File: config.mk
export PLATFORM = ihp-sg13g2
export DESIGN_NAME = pwm_decoder
export DESIGN_NICKNAME = d
export VERILOG_FILES = /design/src/rtl/traffic_pkg.sv /design/src/rtl/pwm_edge_sync.sv /design/src/rtl/pwm_decoder.sv
export SDC_FILE = /design/constraint.sdc
export NUM_CORES = 1
export LEC_CHECK = 0
export ABC_AREA = 1
export BUFFER_PORTS_ARGS = -buffer_cell sg13g2_buf_4
export CORE_MARGIN = 20
export CORE_UTILIZATION = 55
export DETAILED_ROUTE_END_ITERATION = 7
export HOLD_SLACK_MARGIN = 0.03
export PLACE_DENSITY = 0.75
export SKIP_CTS_REPAIR_TIMING = 1
export SYNTH_ARGS = -nofsm -noshare
export SYNTH_HDL_FRONTEND = slang
export SYNTH_SLANG_ARGS = --single-unit
File: constraint.sdc
create_clock -name clk -period 3.8 [get_ports clk]
set_clock_uncertainty 0.05 [all_clocks]
set_input_delay 0.76 -clock clk [delete_from_list [all_inputs] [get_ports clk]]
set_output_delay 0.76 -clock clk [all_outputs]
set_load 0.05 [all_outputs]
File: src/rtl/traffic_pkg.sv
// Shared encodings for the traffic-light PWM decoder: light classes, FSM states
// and the nominal PWM period of the transmitting driver.
package traffic_pkg;

    localparam int DEFAULT_PWM_PERIOD = 100;
    localparam int CNT_W              = 8;

    typedef enum logic [1:0] {
        RED    = 2'b00,
        GREEN  = 2'b01,
        YELLOW = 2'b10
    } light_t;

    typedef enum logic [1:0] {
        SEARCH  = 2'b00,
        MEASURE = 2'b01,
        LOCKED  = 2'b10
    } fsm_t;

endpackage

File: src/rtl/pwm_edge_sync.sv
// Two-flop synchronizer for the asynchronous PWM line plus rising-edge detect
// on the synchronized level.
module pwm_edge_sync (
    input  logic clk,
    input  logic rst_n,
    input  logic pwm_in,
    output logic level,
    output logic rise
);

    logic sync_p0;
    logic sync_p1;
    logic level_p2;

    always_ff @(posedge clk) begin
        if (!rst_n) begin
            sync_p0  <= 1'b0;
            sync_p1  <= 1'b0;
            level_p2 <= 1'b0;
        end else begin
            sync_p0  <= pwm_in;
            sync_p1  <= sync_p0;
            level_p2 <= sync_p1;
        end
    end

    assign level = sync_p1;
    assign rise  = sync_p1 & ~level_p2;

endmodule

File: src/rtl/pwm_decoder.sv
// Decodes the traffic-light PWM line into RED/GREEN/YELLOW by measuring the
// period and high time between rising edges, with confirmation and timeout.
module pwm_decoder
    import traffic_pkg::*;
#(
    parameter int PWM_PERIOD  = DEFAULT_PWM_PERIOD,
    parameter int PERIOD_TOL  = 5,
    parameter int RED_MAX     = 30,
    parameter int GREEN_MIN   = 70,
    parameter int TIMEOUT_CYC = 250
) (
    input  logic       clk,
    input  logic       rst_n,
    input  logic       pwm_in,
    output logic [1:0] traffic_state,
    output logic       state_valid,
    output logic       state_change,
    output logic       period_err,
    output logic       timeout
);

    localparam logic signed [9:0] NOM_S       = 10'(PWM_PERIOD);
    localparam logic signed [9:0] TOL_S       = 10'(PERIOD_TOL);
    localparam logic [CNT_W-1:0]  RED_MAX_C   = CNT_W'(RED_MAX);
    localparam logic [CNT_W-1:0]  GREEN_MIN_C = CNT_W'(GREEN_MIN);
    localparam logic [CNT_W-1:0]  TIMEOUT_C   = CNT_W'(TIMEOUT_CYC);

    function automatic logic [CNT_W-1:0] sat_inc(input logic [CNT_W-1:0] v);
        return (v == {CNT_W{1'b1}}) ? v : v + 1'b1;
    endfunction

    function automatic logic [1:0] sat_conf(input logic [1:0] v);
        return (v == 2'd2) ? v : v + 2'd1;
    endfunction

    function automatic logic period_ok(input logic [CNT_W-1:0] p);
        logic signed [9:0] dev;
        dev = $signed({2'b00, p}) - NOM_S;
        return (dev <= TOL_S) && (dev >= -TOL_S);
    endfunction

    function automatic light_t classify(input logic [CNT_W-1:0] h);
        if (h <= RED_MAX_C)   return RED;
        if (h >= GREEN_MIN_C) return GREEN;
        return YELLOW;
    endfunction

    logic             level;
    logic             rise;
    logic [CNT_W-1:0] period_cnt;
    logic [CNT_W-1:0] high_cnt;
    fsm_t             fsm;
    light_t           cand;
    light_t           cls;
    logic [1:0]       conf_cnt;
    logic [1:0]       conf_next;
    logic             confirm;
    logic             state_known;

    pwm_edge_sync u_edge_sync (
        .clk    (clk),
        .rst_n  (rst_n),
        .pwm_in (pwm_in),
        .level  (level),
        .rise   (rise)
    );

    // Capture stage: counters sampled on the edge-detect cycle feed classification
    always_comb begin
        cls       = classify(high_cnt);
        conf_next = (conf_cnt != 2'd0 && cls == cand) ? sat_conf(conf_cnt) : 2'd1;
        confirm   = (conf_next == 2'd2);
    end

    // Decision stage: all outputs registered one cycle after the capture
    always_ff @(posedge clk) begin
        if (!rst_n) begin
            fsm           <= SEARCH;
            period_cnt    <= '0;
            high_cnt      <= '0;
            cand          <= RED;
            conf_cnt      <= 2'd0;
            state_known   <= 1'b0;
            traffic_state <= RED;
            state_valid   <= 1'b0;
            state_change  <= 1'b0;
            period_err    <= 1'b0;
            timeout       <= 1'b0;
        end else begin
            state_change <= 1'b0;
            period_err   <= 1'b0;
            timeout      <= 1'b0;

            period_cnt <= rise ? CNT_W'(1) : sat_inc(period_cnt);
            high_cnt   <= rise ? CNT_W'(1) : (level ? sat_inc(high_cnt) : high_cnt);

            case (fsm)
                SEARCH: begin
                    if (rise) begin
                        fsm      <= MEASURE;
                        conf_cnt <= 2'd0;
                    end
                end
                MEASURE, LOCKED: begin
                    if (rise) begin
                        if (!period_ok(period_cnt)) begin
                            period_err <= 1'b1;
                            conf_cnt   <= 2'd0;
                            if (fsm == LOCKED) begin
                                fsm         <= MEASURE;
                                state_valid <= 1'b0;
                            end
                        end else begin
                            cand     <= cls;
                            conf_cnt <= conf_next;
                            if (confirm && (fsm == MEASURE || cls != traffic_state)) begin
                                // First lock after reset always announces itself
                                if (!state_known || cls != traffic_state)
                                    state_change <= 1'b1;
                                traffic_state <= cls;
                                state_valid   <= 1'b1;
                                state_known   <= 1'b1;
                                fsm           <= LOCKED;
                            end
                        end
                    end else if (period_cnt == TIMEOUT_C) begin
                        timeout     <= 1'b1;
                        fsm         <= SEARCH;
                        state_valid <= 1'b0;
                        conf_cnt    <= 2'd0;
                    end
                end
                default: fsm <= SEARCH;
            endcase
        end
    end

endmodule

File: ihp-sg13g2_excerpts/config.mk
# Excerpt of ihp-sg13g2/config.mk
# A value set with ?= is a default, which the design's own settings replace.
export DONT_USE_CELLS += \
sg13g2_lgcp_1 \
sg13g2_sighold \
sg13g2_slgcp_1 \
sg13g2_dfrbp_2
export IO_PLACER_V ?= Metal2
export IO_PLACER_H ?= Metal3
export CORE_MARGIN ?= 17.5
export PLACE_DENSITY ?= 0.65
export MIN_ROUTING_LAYER    ?= Metal2
export MAX_ROUTING_LAYER    ?= Metal5
File: ihp-sg13g2_excerpts/tech.lef
# Excerpt of ihp-sg13g2/lef/sg13g2_tech.lef
LAYER Metal2
  TYPE ROUTING ;
  DIRECTION VERTICAL ;
  PITCH 0.48 ;
  WIDTH 0.20 ;
END Metal2
LAYER Metal3
  TYPE ROUTING ;
  DIRECTION HORIZONTAL ;
  PITCH 0.42 ;
  WIDTH 0.20 ;
END Metal3
LAYER Metal4
  TYPE ROUTING ;
  DIRECTION VERTICAL ;
  PITCH 0.48 ;
  WIDTH 0.20 ;
END Metal4
LAYER Metal5
  TYPE ROUTING ;
  DIRECTION HORIZONTAL ;
  PITCH 0.42 ;
  WIDTH 0.20 ;
END Metal5
# Excerpt of ihp-sg13g2/lef/sg13g2_stdcell.lef
SITE CoreSite
  CLASS CORE ;
  SIZE 0.48 BY 3.78 ;
END CoreSite
File: ihp-sg13g2_excerpts/setRC.tcl
# Excerpt of ihp-sg13g2/setRC.tcl
# kohm/um and pF/um, for estimates until the routed wires are extracted.
set_layer_rc -layer Metal2 -resistance 2.53519E-03 -capacitance 1.69121E-04
set_layer_rc -layer Metal3 -resistance 1.54329E-03 -capacitance 1.82832E-04
set_layer_rc -layer Metal4 -resistance 6.31424E-04 -capacitance 1.66454E-04
set_layer_rc -layer Metal5 -resistance 6.84051E-04 -capacitance 8.57431E-05
set_wire_rc -signal -resistance 2.07259E-03 -capacitance 1.73072E-04
set_wire_rc -clock -resistance 2.48603E-03 -capacitance 1.44812E-04
File: ihp-sg13g2_excerpts/cells.lib
/* Excerpt of the cell library that the flow read, with its values unchanged. It holds, for a
   selection of cell families, the type with the most instances after synthesis of run 1. It also
   covers part of the worst setup path after synthesis of run 1. Delay tables are given for some
   arcs of that path. Further tables are examples, with their first few index points only. Other
   cells, attributes and tables are omitted. */
/* ihp-sg13g2/lib/sg13g2_stdcell_typ_1p20V_25C.lib */
library (sg13g2_stdcell_typ_1p20V_25C) {
  delay_model : table_lookup;
  capacitive_load_unit (1,pf);
  leakage_power_unit : "1pW";
  time_unit : "1ns";
  voltage_unit : "1V";
  nom_temperature : 25;
  nom_voltage : 1.2;
  operating_conditions (sg13g2_stdcell_typ_1p20V_25C) {
    process : 1;
    temperature : 25;
    voltage : 1.2;
  }
  lu_table_template (TIMING_DELAY_7x7ds1) {
    variable_1 : input_net_transition;
    variable_2 : total_output_net_capacitance;
  }
  power_lut_template (passive_POWER_7x1ds1) {
    variable_1 : input_transition_time;
  }
  cell (sg13g2_a21oi_1) {
    area : 9.072;
    cell_leakage_power : 114.477;
    pin (Y) {
      direction : "output";
      function : "!((A1*A2)+B1)";
      max_capacitance : 0.3;
    }
    pin (A1) {
      direction : "input";
      capacitance : 0.00301392;
    }
    pin (A2) {
      direction : "input";
      capacitance : 0.00304949;
    }
    pin (B1) {
      direction : "input";
      capacitance : 0.00287829;
    }
  }
  cell (sg13g2_buf_4) {
    area : 14.5152;
    pin (X) {
      direction : "output";
      function : "A";
      max_capacitance : 1.2;
      timing () {
        related_pin : "A";
        timing_sense : positive_unate;
        timing_type : combinational;
        cell_rise (TIMING_DELAY_7x7ds1) {
          index_1 ("0.0186, 0.0966, 0.174, 0.3294, 0.6408, 1.263, 2.5074");
          index_2 ("0.001, 0.0936, 0.156, 0.2592, 0.432, 0.72, 1.2");
          values ( \
            "0.0708627, 0.146472, 0.190494, 0.262318, 0.382614, 0.582578, 0.915767", \
            "0.112562, 0.189354, 0.233147, 0.305124, 0.425221, 0.625319, 0.958699", \
            "0.142069, 0.221334, 0.264958, 0.336668, 0.456993, 0.657009, 0.989728", \
            "0.186016, 0.270647, 0.313167, 0.384914, 0.504516, 0.704125, 1.03711", \
            "0.250398, 0.343617, 0.387176, 0.458528, 0.576566, 0.774763, 1.10751", \
            "0.343592, 0.452729, 0.497676, 0.567669, 0.685707, 0.882699, 1.21466", \
            "0.476174, 0.609273, 0.659483, 0.731131, 0.84833, 1.04444, 1.3752" \
          );
        }
      }
    }
    pin (A) {
      direction : "input";
      capacitance : 0.00370215;
    }
  }
  cell (sg13g2_dfrbpq_1) {
    area : 48.9888;
    cell_leakage_power : 510.516;
    pin (Q) {
      direction : "output";
      function : "IQ";
      max_capacitance : 0.3;
    }
    pin (CLK) {
      direction : "input";
      capacitance : 0.00276968;
      internal_power () {
        rise_power (passive_POWER_7x1ds1) {
          index_1 ("0.0186, 0.0966, 0.174");
          values ( \
            "0.0110468, 0.0106605, 0.0106869" \
          );
        }
      }
    }
    pin (D) {
      direction : "input";
      capacitance : 0.00141962;
    }
    pin (RESET_B) {
      direction : "input";
      capacitance : 0.00508666;
    }
    ff (IQ,IQN) {
      clear : "RESET_B'";
      clocked_on : "CLK";
      next_state : "D";
    }
  }
  cell (sg13g2_inv_1) {
    area : 5.4432;
    cell_leakage_power : 63.0032;
    pin (Y) {
      direction : "output";
      function : "!(A)";
      max_capacitance : 0.3;
    }
    pin (A) {
      direction : "input";
      capacitance : 0.00286745;
    }
  }
  cell (sg13g2_nand2_1) {
    area : 7.2576;
    cell_leakage_power : 81.2456;
    pin (Y) {
      direction : "output";
      function : "!(A*B)";
      max_capacitance : 0.3;
    }
    pin (A) {
      direction : "input";
      capacitance : 0.00288593;
    }
    pin (B) {
      direction : "input";
      capacitance : 0.00297812;
    }
  }
  cell (sg13g2_nor2_1) {
    area : 7.2576;
    cell_leakage_power : 82.9235;
    pin (Y) {
      direction : "output";
      function : "!(A+B)";
      max_capacitance : 0.3;
    }
    pin (A) {
      direction : "input";
      capacitance : 0.00304068;
    }
    pin (B) {
      direction : "input";
      capacitance : 0.00291906;
    }
  }
  cell (sg13g2_nor3_1) {
    area : 9.072;
    pin (Y) {
      direction : "output";
      function : "!(A+B+C)";
      max_capacitance : 0.3;
      timing () {
        related_pin : "A";
        timing_sense : negative_unate;
        timing_type : combinational;
        cell_rise (TIMING_DELAY_7x7ds1) {
          index_1 ("0.0186, 0.0966, 0.174, 0.3294, 0.6408, 1.263, 2.5074");
          index_2 ("0.001, 0.0234, 0.039, 0.0648, 0.108, 0.18, 0.3");
          values ( \
            "0.0767666, 0.275602, 0.412142, 0.637529, 1.01487, 1.64369, 2.69153", \
            "0.10234, 0.302984, 0.439952, 0.666129, 1.04405, 1.67329, 2.72087", \
            "0.117871, 0.324683, 0.461865, 0.68812, 1.06613, 1.6956, 2.74491", \
            "0.138629, 0.36402, 0.503558, 0.730314, 1.10864, 1.73853, 2.78774", \
            "0.162883, 0.429912, 0.579687, 0.813857, 1.19485, 1.82446, 2.87327", \
            "0.189889, 0.530382, 0.701577, 0.958264, 1.3575, 1.99605, 3.04455", \
            "0.23146, 0.67351, 0.885641, 1.18532, 1.63072, 2.31122, 3.38852" \
          );
        }
      }
    }
    pin (A) {
      direction : "input";
      capacitance : 0.00301098;
    }
    pin (B) {
      direction : "input";
      capacitance : 0.00302226;
    }
    pin (C) {
      direction : "input";
      capacitance : 0.00289876;
    }
  }
}
* The excerpt's cells in the synthesized netlist of run 1
** Instances and area
- dfrbpq_1 :: number 32, total area 1567.6 um^2
- nand2_1 :: number 31, total area 225.0 um^2
- inv_1 :: number 27, total area 147.0 um^2
- nor2_1 :: number 24, total area 174.2 um^2
- a21oi_1 :: number 17, total area 154.2 um^2
- nor3_1 :: number 11, total area 99.8 um^2
- buf_4 :: number 1, total area 14.5 um^2
- types not in the excerpt (19) :: number 63, total area 635.0 um^2
- total :: number 206, total area 3017.3 um^2

* Cell delays on the worst setup path before layout of run 1
No wires, ideal clock.
** Launch
- Kind :: input to register
- Arrival at the input port :: 0.7600 ns
** Arcs
- buf_4 :: pins A to X, edges rise to rise, slew at the input 0.0000 ns, fanout 9, output load 0.0306 pF, cell delay 0.0850 ns, arrival at the output 0.8450 ns
- inv_2 :: pins A to Y, edges rise to fall, slew at the input 0.0466 ns, fanout 10, output load 0.0319 pF, cell delay 0.0670 ns, arrival at the output 0.9120 ns
- nor2_1 :: pins A to Y, edges fall to rise, slew at the input 0.0578 ns, fanout 6, output load 0.0183 pF, cell delay 0.1580 ns, arrival at the output 1.0701 ns
- inv_1 :: pins A to Y, edges rise to fall, slew at the input 0.1690 ns, fanout 10, output load 0.0300 pF, cell delay 0.1683 ns, arrival at the output 1.2384 ns
- nor3_1 :: pins A to Y, edges fall to rise, slew at the input 0.1249 ns, fanout 1, output load 0.0014 pF, cell delay 0.1117 ns, arrival at the output 1.3501 ns
** At the end point
- Arrival :: 1.3501 ns
- Required time :: 3.6197 ns
- Setup slack :: 2.2696 ns

==> qor.csv, run 1 <==
metric,value,unit
outcome,finished clean,
clock buffer depth,2,
r2r setup slk,2.27,ns
CP max FO,4,
Hold Path Origin,u_edge_sync.sync_p0$_SDFF_PN0_,
warning count from the yosys run,1,
CTS tree,done,
die width,114,µm
Nets,261,
Rows,18,
Fin Setup TNS,0,ns
Post-DP HPWL,3.55,mm
hold crit path type,flip-flop to flip-flop,
Port Buf Inserts,8,
Crit Path Class,flip-flop to flip-flop,
vias per inst,5.43,
Num CTS Buffers,9,
vias in the first global route,1395,
R2R Path Start,high_cnt[0]$_SDFFE_PN0P_,
post-synthesis cell count,206,
Slew headroom,89.8,%
Netlist cell types,26,
CORE AREA,5000,µm²
largest net degree at the start of global routing,9,
Hold EP,u_edge_sync.level$_SDFF_PN0_,
total global-route track usage,5.50,%
RSZ-0062 raised after global routing,false,
Syn Area/Cell,14.6,µm²
PnR worst setup slack,2.27,ns
H-tree depth,3,
DRC,0,
CP Launch Point,high_cnt[0]$_SDFFE_PN0P_,
max-fanout violation count,0,
Critical Path End Type,flip-flop,
CP Data Arrival Time,1.57,ns
Power per Cell Area,183,nW/µm²
IO Pins,9,
Yosys reg bits,32,
Critical Path RT,3.84,ns
Post-DRT Antenna Nets,0,
final count of hold timing violations,0,
Filler cells,253,
Area Overhead vs Synth,15.9,%
Design Power,0.641,mW
maximum clock rate,0.654,GHz
leak pwr,106,nW
final setup vio count,0,
antenna violations before repair,0,
WL Metal2,2.33,mm
synthesized cell area,3020,µm²
RR Endpoint,fsm[1]$_SDFFE_PN0P_,
pre-CTS setup slack,2.07,ns
drt total wl,4.52,mm
WL per Instance,17.7,µm
overflow left after global routing,0,
diode count,0,
Pins Over Slew Limit,0,
clock transition at the registers of the reported paths,0.04,ns
Initial DRC Count,97,
Reg2Reg Depth,15,
share of layout cells above drive strength 1,14.8,%
DR WL Metal3,1.91,mm
clock latency on the worst-skew pair,0.22,ns
Main synth FF type,dfrbpq_1,
via count,1390,
Initial Util,60.4,%
fin crit share,40.3,%
Tapcell Cnt,0,
Die ar.,13000,µm²
hold depth,2,
Worst setup SP type,flip-flop,
Period minus WS final,1.53,ns
Clock Tree Root,buf_4,
RD Place Congestion,0.482,
Worst Tran Pin Value,0.255,ns
WL Metal4,289,µm
DRT Pass-1 Iters,4,
post-synthesis sequential area ratio,52.0,%
first-pass GRT wire length,7.70,mm
Max-cap violations,0,
CTS Sinks,32,
Die Span Y,114,µm
Peak VDD IR,0.917,mV
flip-flops by register name (all words and copies together), names as in the netlist:
| register | count |
|---|---|
| conf_cnt | 2 |
| timeout | 1 |
| high_cnt | 8 |
| period_cnt | 8 |
| u_edge_sync.level | 1 |
| state_change | 1 |
| state_known | 1 |
| u_edge_sync.sync_p0 | 1 |
| traffic_state | 2 |
| cand | 2 |
| fsm | 2 |
| period_err | 1 |
| state_valid | 1 |
| u_edge_sync.level_p2 | 1 |
cell usage in the layout (no fill, tap or decap), types with 3 or more instances in the layout:
cell type,n
inv_2,8
a21oi_1,17
nand2_2,7
nor2_1,24
buf_1,3
a21o_1,3
tiehi,32
nor2b_1,6
o21ai_1,9
inv_1,27
nor2_2,4
nand2_1,31
dfrbpq_1,32
buf_4,17
nor3_1,11
nand3_1,11
worst max path at each step:
stage,endpoint,slack [ns],cells past startpoint
after floorplan,high_cnt[1]$_SDFFE_PP0P_,2.27,5
after global placement,high_cnt[1]$_SDFFE_PP0P_,2.13,6
after detailed placement,high_cnt[1]$_SDFFE_PP0P_,2.07,6
after CTS,high_cnt[1]$_SDFFE_PP0P_,2.30,6
after global routing,fsm[1]$_SDFFE_PN0P_,2.09,15
final,fsm[1]$_SDFFE_PN0P_,2.27,15
where the power goes:
group          switching (mW)  total [mW]  internal [mW]
combinational          0.0134      0.0189        0.00540
sequential            0.00251       0.463          0.461
clock                  0.0727       0.159         0.0863
cells in the mapped netlist (2+ instances only):
| library cell | n | area share, % |
|---|---|---|
| nor2_2 | 4 | 1.4 |
| a22oi_1 | 2 | 0.72 |
| a21o_1 | 3 | 1.3 |
| a21oi_1 | 17 | 5.1 |
| inv_2 | 8 | 1.9 |
| nand3_1 | 11 | 3.3 |
| dfrbpq_1 | 32 | 52 |
| xnor2_1 | 2 | 0.96 |
| o21ai_1 | 9 | 2.7 |
| nand4_1 | 2 | 0.72 |
| nand2_2 | 7 | 2.5 |
| nor2_1 | 24 | 5.8 |
| nor2b_1 | 6 | 1.8 |
| nand2_1 | 31 | 7.5 |
| nor3_1 | 11 | 3.3 |
| inv_1 | 27 | 4.9 |
through the flow:
stage | utilization (%) | area, µm² | cells | hold slack [ns]
2_1_floorplan | - | 3240 | 237 | 0.191
3_3_place_gp | 67.4 | 3370 | 247 | 0.197
3_5_place_dp | 67.4 | 3370 | 247 | 0.200
4_1_cts | 70.0 | 3500 | 256 | 0.205
5_1_grt | 70.0 | 3500 | 256 | 0.218
6_report | 70.0 | 3500 | 256 | 0.201
cells by family after synthesis:
logic type | after synthesis | synth area share (%)
xor+xnor | 3 | 1.44
other cells | 1 | 0.241
compound gates | 32 | 10.3
flops | 32 | 52.0
simple gates | 102 | 28.8
buf+inv | 36 | 7.28
area by class of cell:
cell class	count	area, µm²	area share [%]
multi-input combinational	137	1220	35.0
clock buffer	9	131	3.74
sequential	32	1570	44.8
timing repair buffer	11	138	3.94
tie	32	232	6.64
inverter	35	205	5.86
routing by layer:
| layer | part of all wire [%] | global-route usage (%) |
|---|---|---|
| Metal2 | 51 | 14.3 |
| Metal3 | 42 | 8.26 |
| Metal4 | 6.4 | 0.226 |
| Metal5 | 0 | 0 |
worst max-delay path: stages (launching register included):
cell and delay (ns):
dfrbpq_1 0.22, nand2_1 0.06, nor2b_1 0.11, nand2_1 0.10
nand2_1 0.10, nand3_1 0.10, nand2_1 0.06, nand2_1 0.09
nor2b_2 0.08, nand2_2 0.07, nand2_1 0.06, nand2_1 0.05
nand2_1 0.06, nand2_1 0.07, nand2_1 0.04, nor2b_1 0.09
Power figures use the tool's default switching activity.
==> inputs of run 2 (changes only) <==
==> constraint.sdc (replaced) <==
create_clock -name clk -period 1.5 [get_ports clk]
set_clock_uncertainty 0.05 [all_clocks]
set_input_delay 0.3 -clock clk [delete_from_list [all_inputs] [get_ports clk]]
set_output_delay 0.3 -clock clk [all_outputs]
set_load 0.05 [all_outputs]
==> run 2 against run 1 <==
Net effect:
- flip-flop and latch count stayed put
- critical path type unchanged
- critical endpoint unchanged
- first-iteration DRC count up 16%
- cell count is 2.3% higher
- clock power rose to 2.6 times the previous value
- setup slack got worse by 2.2 ns
==> qor.csv, run 2 (same netlist as run 1, synthesis figures left out) <==
metric,value,unit
outcome,finished clean,
first-pass GRT wire length,8.27,mm
Peak VDD IR,4.65,mV
Initial DRC Count,113,
final setup vio count,0,
hold crit path type,input port to flip-flop,
Pins Over Slew Limit,0,
Max-cap violations,0,
CTS tree,done,
diode count,0,
DR WL Metal3,2.06,mm
"most common cell after layout, fill and taps aside",tiehi,
leak pwr,102,nW
total global-route track usage,6.02,%
Power per Cell Area,455,nW/µm²
H-tree depth,3,
hold depth,3,
Post-DRT Antenna Nets,0,
Crit. path cell count,15,
DRT Pass-1 Iters,4,
Tapcell Cnt,0,
CP bufs+invs,0,
WL Metal4,180,µm
Rows,18,
clock buffer depth,2,
WL Metal2,2.86,mm
maximum clock rate,0.712,GHz
drt total wl,5.10,mm
top cell family by delay on the critical path,simple AND/OR/NAND/NOR gates,
die width,114,µm
Worst Tran Pin Value,0.222,ns
Critical Path End Type,flip-flop,
final count of hold timing violations,0,
fin crit share,93.6,%
Worst setup SP type,flip-flop,
Critical Path RT,1.54,ns
PnR worst setup slack,0.0958,ns
clock latency on the worst-skew pair,0.21,ns
Slew headroom,91.2,%
Top Registers,"high_cnt: 8 flops, period_cnt: 8 flops",
RD Place Congestion,0.481,
antenna violations before repair,0,
pre-CTS setup slack,0.0238,ns
Port Buf Inserts,8,
largest net degree at the start of global routing,9,
worst hold slack,0.190,ns
Clock Tree Root,buf_4,
Die Span Y,114,µm
CP most frequent cell,nand2_2,
clock transition at the registers of the reported paths,0.04,ns
CTS Sinks,32,
overflow left after global routing,0,
DRC,0,
share of layout cells above drive strength 1,21.8,%
Crit Path Class,flip-flop to flip-flop,
Num CTS Buffers,9,
max-fanout violation count,0,
CP peak stage delay,0.21,ns
most frequent cells in the layout,"tiehi (32), inv_1 (27), dfrbpq_1 (26), nand2_1 (24), nor2_1 (21)",
Die ar.,13000,µm²
Area Overhead vs Synth,19.3,%
CP max FO,4,
CORE AREA,5000,µm²
Nets,267,
vias per inst,5.47,
vias in the first global route,1378,
Post-DP HPWL,3.87,mm
via count,1433,
WL per Instance,19.5,µm
IO Pins,9,
Initial Util,60.4,%
crit path cell chain,nand2_1 -> nor2b_2 -> nand2_1 -> nand2_2 -> nand3_1 -> nand2_1 -> nand2_2 -> nor2b_2 -> nand2_2 -> nand2_2 -> nand2_1 -> nand2_2 -> nand2_2 -> nand2_1 -> nor2b_1,
Worst path slowest cell,dfrbpq_2,
Period minus WS final,1.40,ns
Reg2Reg Depth,15,
CP Data Arrival Time,1.45,ns
-- run 2: power breakdown --
| part | total [mW] | switching [mW] | internal [mW] |
|---|---|---|---|
| Clock | 0.409 | 0.190 | 0.219 |
| Sequential | 1.18 | 0.00706 | 1.17 |
| Combinational | 0.0522 | 0.0375 | 0.0146 |
| Total | 1.64 | 0.235 | 1.40 |
-- run 2: worst min-delay path: stages --
cell,delay (ns)
buf_4,0.06
nand2_1,0.04
inv_1,0.03
-- run 2: worst paths after layout --
check                           slack, ns                      startpoint                        endpoint
worst max-delay path                  0.1        high_cnt[3]$_SDFFE_PP0P_             fsm[1]$_SDFFE_PN0P_
worst min-delay path                 0.19                          pwm_in  u_edge_sync.sync_p0$_SDFF_PN0_
worst max register to register        0.1        high_cnt[3]$_SDFFE_PP0P_             fsm[1]$_SDFFE_PN0P_
worst min register to register       0.20  u_edge_sync.sync_p0$_SDFF_PN0_    u_edge_sync.level$_SDFF_PN0_
-- run 2: layout make-up --
cell class,instances,area [µm²]
fill,242,1400
timing repair buffer,17,181
tie,32,232
sequential,32,1580
multi-input combinational,137,1270
clock buffer,9,131
inverter,35,205
-- run 2: metrics by stage --
step / TNS, ns / cells / area [µm²] / total power, mW / util, %
5_1_grt: -0.0815 / 262 / 3600 / 1.70 / 72.0
2_1_floorplan: 0 / 237 / 3240 / 1.22 / -
6_report: 0 / 262 / 3600 / 1.64 / 72.0
3_3_place_gp: 0 / 250 / 3390 / 1.23 / 67.8
3_5_place_dp: 0 / 250 / 3390 / 1.24 / 67.8
4_1_cts: 0 / 259 / 3520 / 1.65 / 70.4
-- run 2: routing by layer --
layer,track usage (%),vias to the layer above,share of wire (%)
Metal1,-,766,-
Metal2,16.4,624,56
Metal3,8.63,43,40
Metal4,0,0,3.5
Metal5,0,-,0
==> inputs of run 3 (changes only) <==
--- a/config.mk
+++ b/config.mk
@@ -7,11 +7,13 @@
 export LEC_CHECK = 0
 export ABC_AREA = 1
 export BUFFER_PORTS_ARGS = -buffer_cell sg13g2_buf_4
+export CELL_PAD_IN_SITES_DETAIL_PLACEMENT = 1
+export CELL_PAD_IN_SITES_GLOBAL_PLACEMENT = 1
 export CORE_MARGIN = 20
-export CORE_UTILIZATION = 55
+export CORE_UTILIZATION = 47
 export DETAILED_ROUTE_END_ITERATION = 7
 export HOLD_SLACK_MARGIN = 0.03
-export PLACE_DENSITY = 0.75
+export PLACE_DENSITY_LB_ADDON = 0.1
 export SKIP_CTS_REPAIR_TIMING = 1
 export SYNTH_ARGS = -nofsm -noshare
 export SYNTH_HDL_FRONTEND = slang
==> run 3 against run 2 <==
Net effect:
- total power is 1.0% higher
- sequential share of layout area decreased by 0.79 points
- design area up 2.1%
- via count up 2.5%
- setup slack improved by 0.0055 ns
- critical path type unchanged
- critical endpoint is now state_valid$_SDFFE_PN0P_
- highest routed layer unchanged
- sequential power about the same
==> qor.csv, run 3 (same netlist as run 1, synthesis figures left out) <==
metric,value,unit
Power per Cell Area,450,nW/µm²
Worst Tran Pin Value,0.217,ns
largest net degree at the start of global routing,9,
H-tree depth,3,
clock buffer depth,2,
CTS Sinks,32,
Rows,20,
CTS tree,done,
maximum clock rate,0.715,GHz
final count of hold timing violations,0,
CP most frequent cell,nand2_2,
Critical Path End Type,flip-flop,
Crit Path Class,flip-flop to flip-flop,
fin crit share,93.2,%
PnR worst setup slack,0.101,ns
Slew headroom,91.4,%
Die Span Y,120,µm
vias per inst,5.44,
total global-route track usage,5.56,%
"most common cell after layout, fill and taps aside",tiehi,
first-pass GRT wire length,8.55,mm
CORE AREA,6020,µm²
crit path cell chain,nor2_2 -> nand3_1 -> nand2_2 -> nand3_1 -> nand2_1 -> nand2_2 -> nor2b_2 -> nand2_2 -> nand2_2 -> nand3_1 -> nor2_1 -> a21oi_1 -> nor2_1,
Nets,275,
IO Pins,9,
pre-CTS setup slack,0.0592,ns
Area Overhead vs Synth,21.8,%
Fin Setup TNS,0,ns
Clock Tree Root,buf_4,
DRT Pass-1 Iters,4,
die width,120,µm
leak pwr,132,nW
diode count,0,
Initial DRC Count,71,
Pins Over Slew Limit,0,
most frequent cells in the layout,"tiehi (32), inv_1 (27), dfrbpq_1 (24), nand2_1 (22), nor2_1 (22)",
Post-DP HPWL,4.10,mm
Die ar.,14400,µm²
antenna violations before repair,0,
CP max FO,7,
CP Data Arrival Time,1.44,ns
overflow left after global routing,0,
Peak VDD IR,3.87,mV
Worst setup SP type,flip-flop,
Tapcell Cnt,0,
vias in the first global route,1459,
r2r setup slk,0.10,ns
Post-DRT Antenna Nets,0,
max-fanout violation count,0,
post-layout util,61.0,%
drt total wl,5.57,mm
Period minus WS final,1.40,ns
final setup vio count,0,
clock transition at the registers of the reported paths,0.04,ns
Max-cap violations,0,
RD Place Congestion,0.481,
Port Buf Inserts,8,
clock latency on the worst-skew pair,0.23,ns
Critical Path RT,1.54,ns
share of layout cells above drive strength 1,22.6,%
WL per Instance,20.6,µm
DRC,0,
hold crit path type,input port to flip-flop,
outcome,finished clean,
Worst path slowest cell,dfrbpq_2,
Num CTS Buffers,9,
Top Registers,"high_cnt: 8 flops, period_cnt: 8 flops",
CP peak stage delay,0.20,ns
via count,1469,
Initial Util,50.1,%
-- run 3: report_power, final --
group | internal [mW] | switching, mW
combinational | 0.0156 | 0.0389
clock | 0.219 | 0.205
sequential | 1.17 | 0.00562
total | 1.40 | 0.250
-- run 3: final cells by class --
cell class	instances	area [µm²]
clock buffers	9	131
fillers	423	2350
inverters	35	205
multi-input cells	137	1280
flip-flops and latches	32	1580
tie cells	32	232
repair buffers	25	247
-- run 3: path summary, 6_finish.rpt --
kind / end / startpoint / cells after the start
setup / recovery: state_valid$_SDFFE_PN0P_ / high_cnt[3]$_SDFFE_PP0P_ / 13
hold / removal: u_edge_sync.sync_p0$_SDFF_PN0_ / pwm_in / 3
setup reg to reg: state_valid$_SDFFE_PN0P_ / high_cnt[3]$_SDFFE_PP0P_ / 13
hold reg to reg: u_edge_sync.level$_SDFF_PN0_ / u_edge_sync.sync_p0$_SDFF_PN0_ / 2
-- run 3: critical path, delay by kind of cell (launching register included) --
family             cells  cell delay (ns)
and+or+nand+nor       12             0.98
AOI/OAI and AO/OA      1             0.04
DFF                    1             0.20
-- run 3: routing by layer --
metal / vias to the layer above / track usage, % / wire length [µm]
Metal1: 782 / - / -
Metal2: 669 / 15.6 / 3340
Metal3: 18 / 7.69 / 2160
Metal4: 0 / 0 / 75
Metal5: - / 0 / 0
-- run 3: stage by stage --
step | power (mW) | instance area, µm² | hold WS (ns) | instances
after global placement | 1.23 | 3390 | 0.214 | 251
final | 1.65 | 3670 | 0.179 | 270
after global routing | 1.71 | 3670 | 0.161 | 270
after CTS | 1.66 | 3530 | 0.172 | 260
after floorplan | 1.22 | 3240 | 0.191 | 237
after detailed placement | 1.24 | 3390 | 0.212 | 251
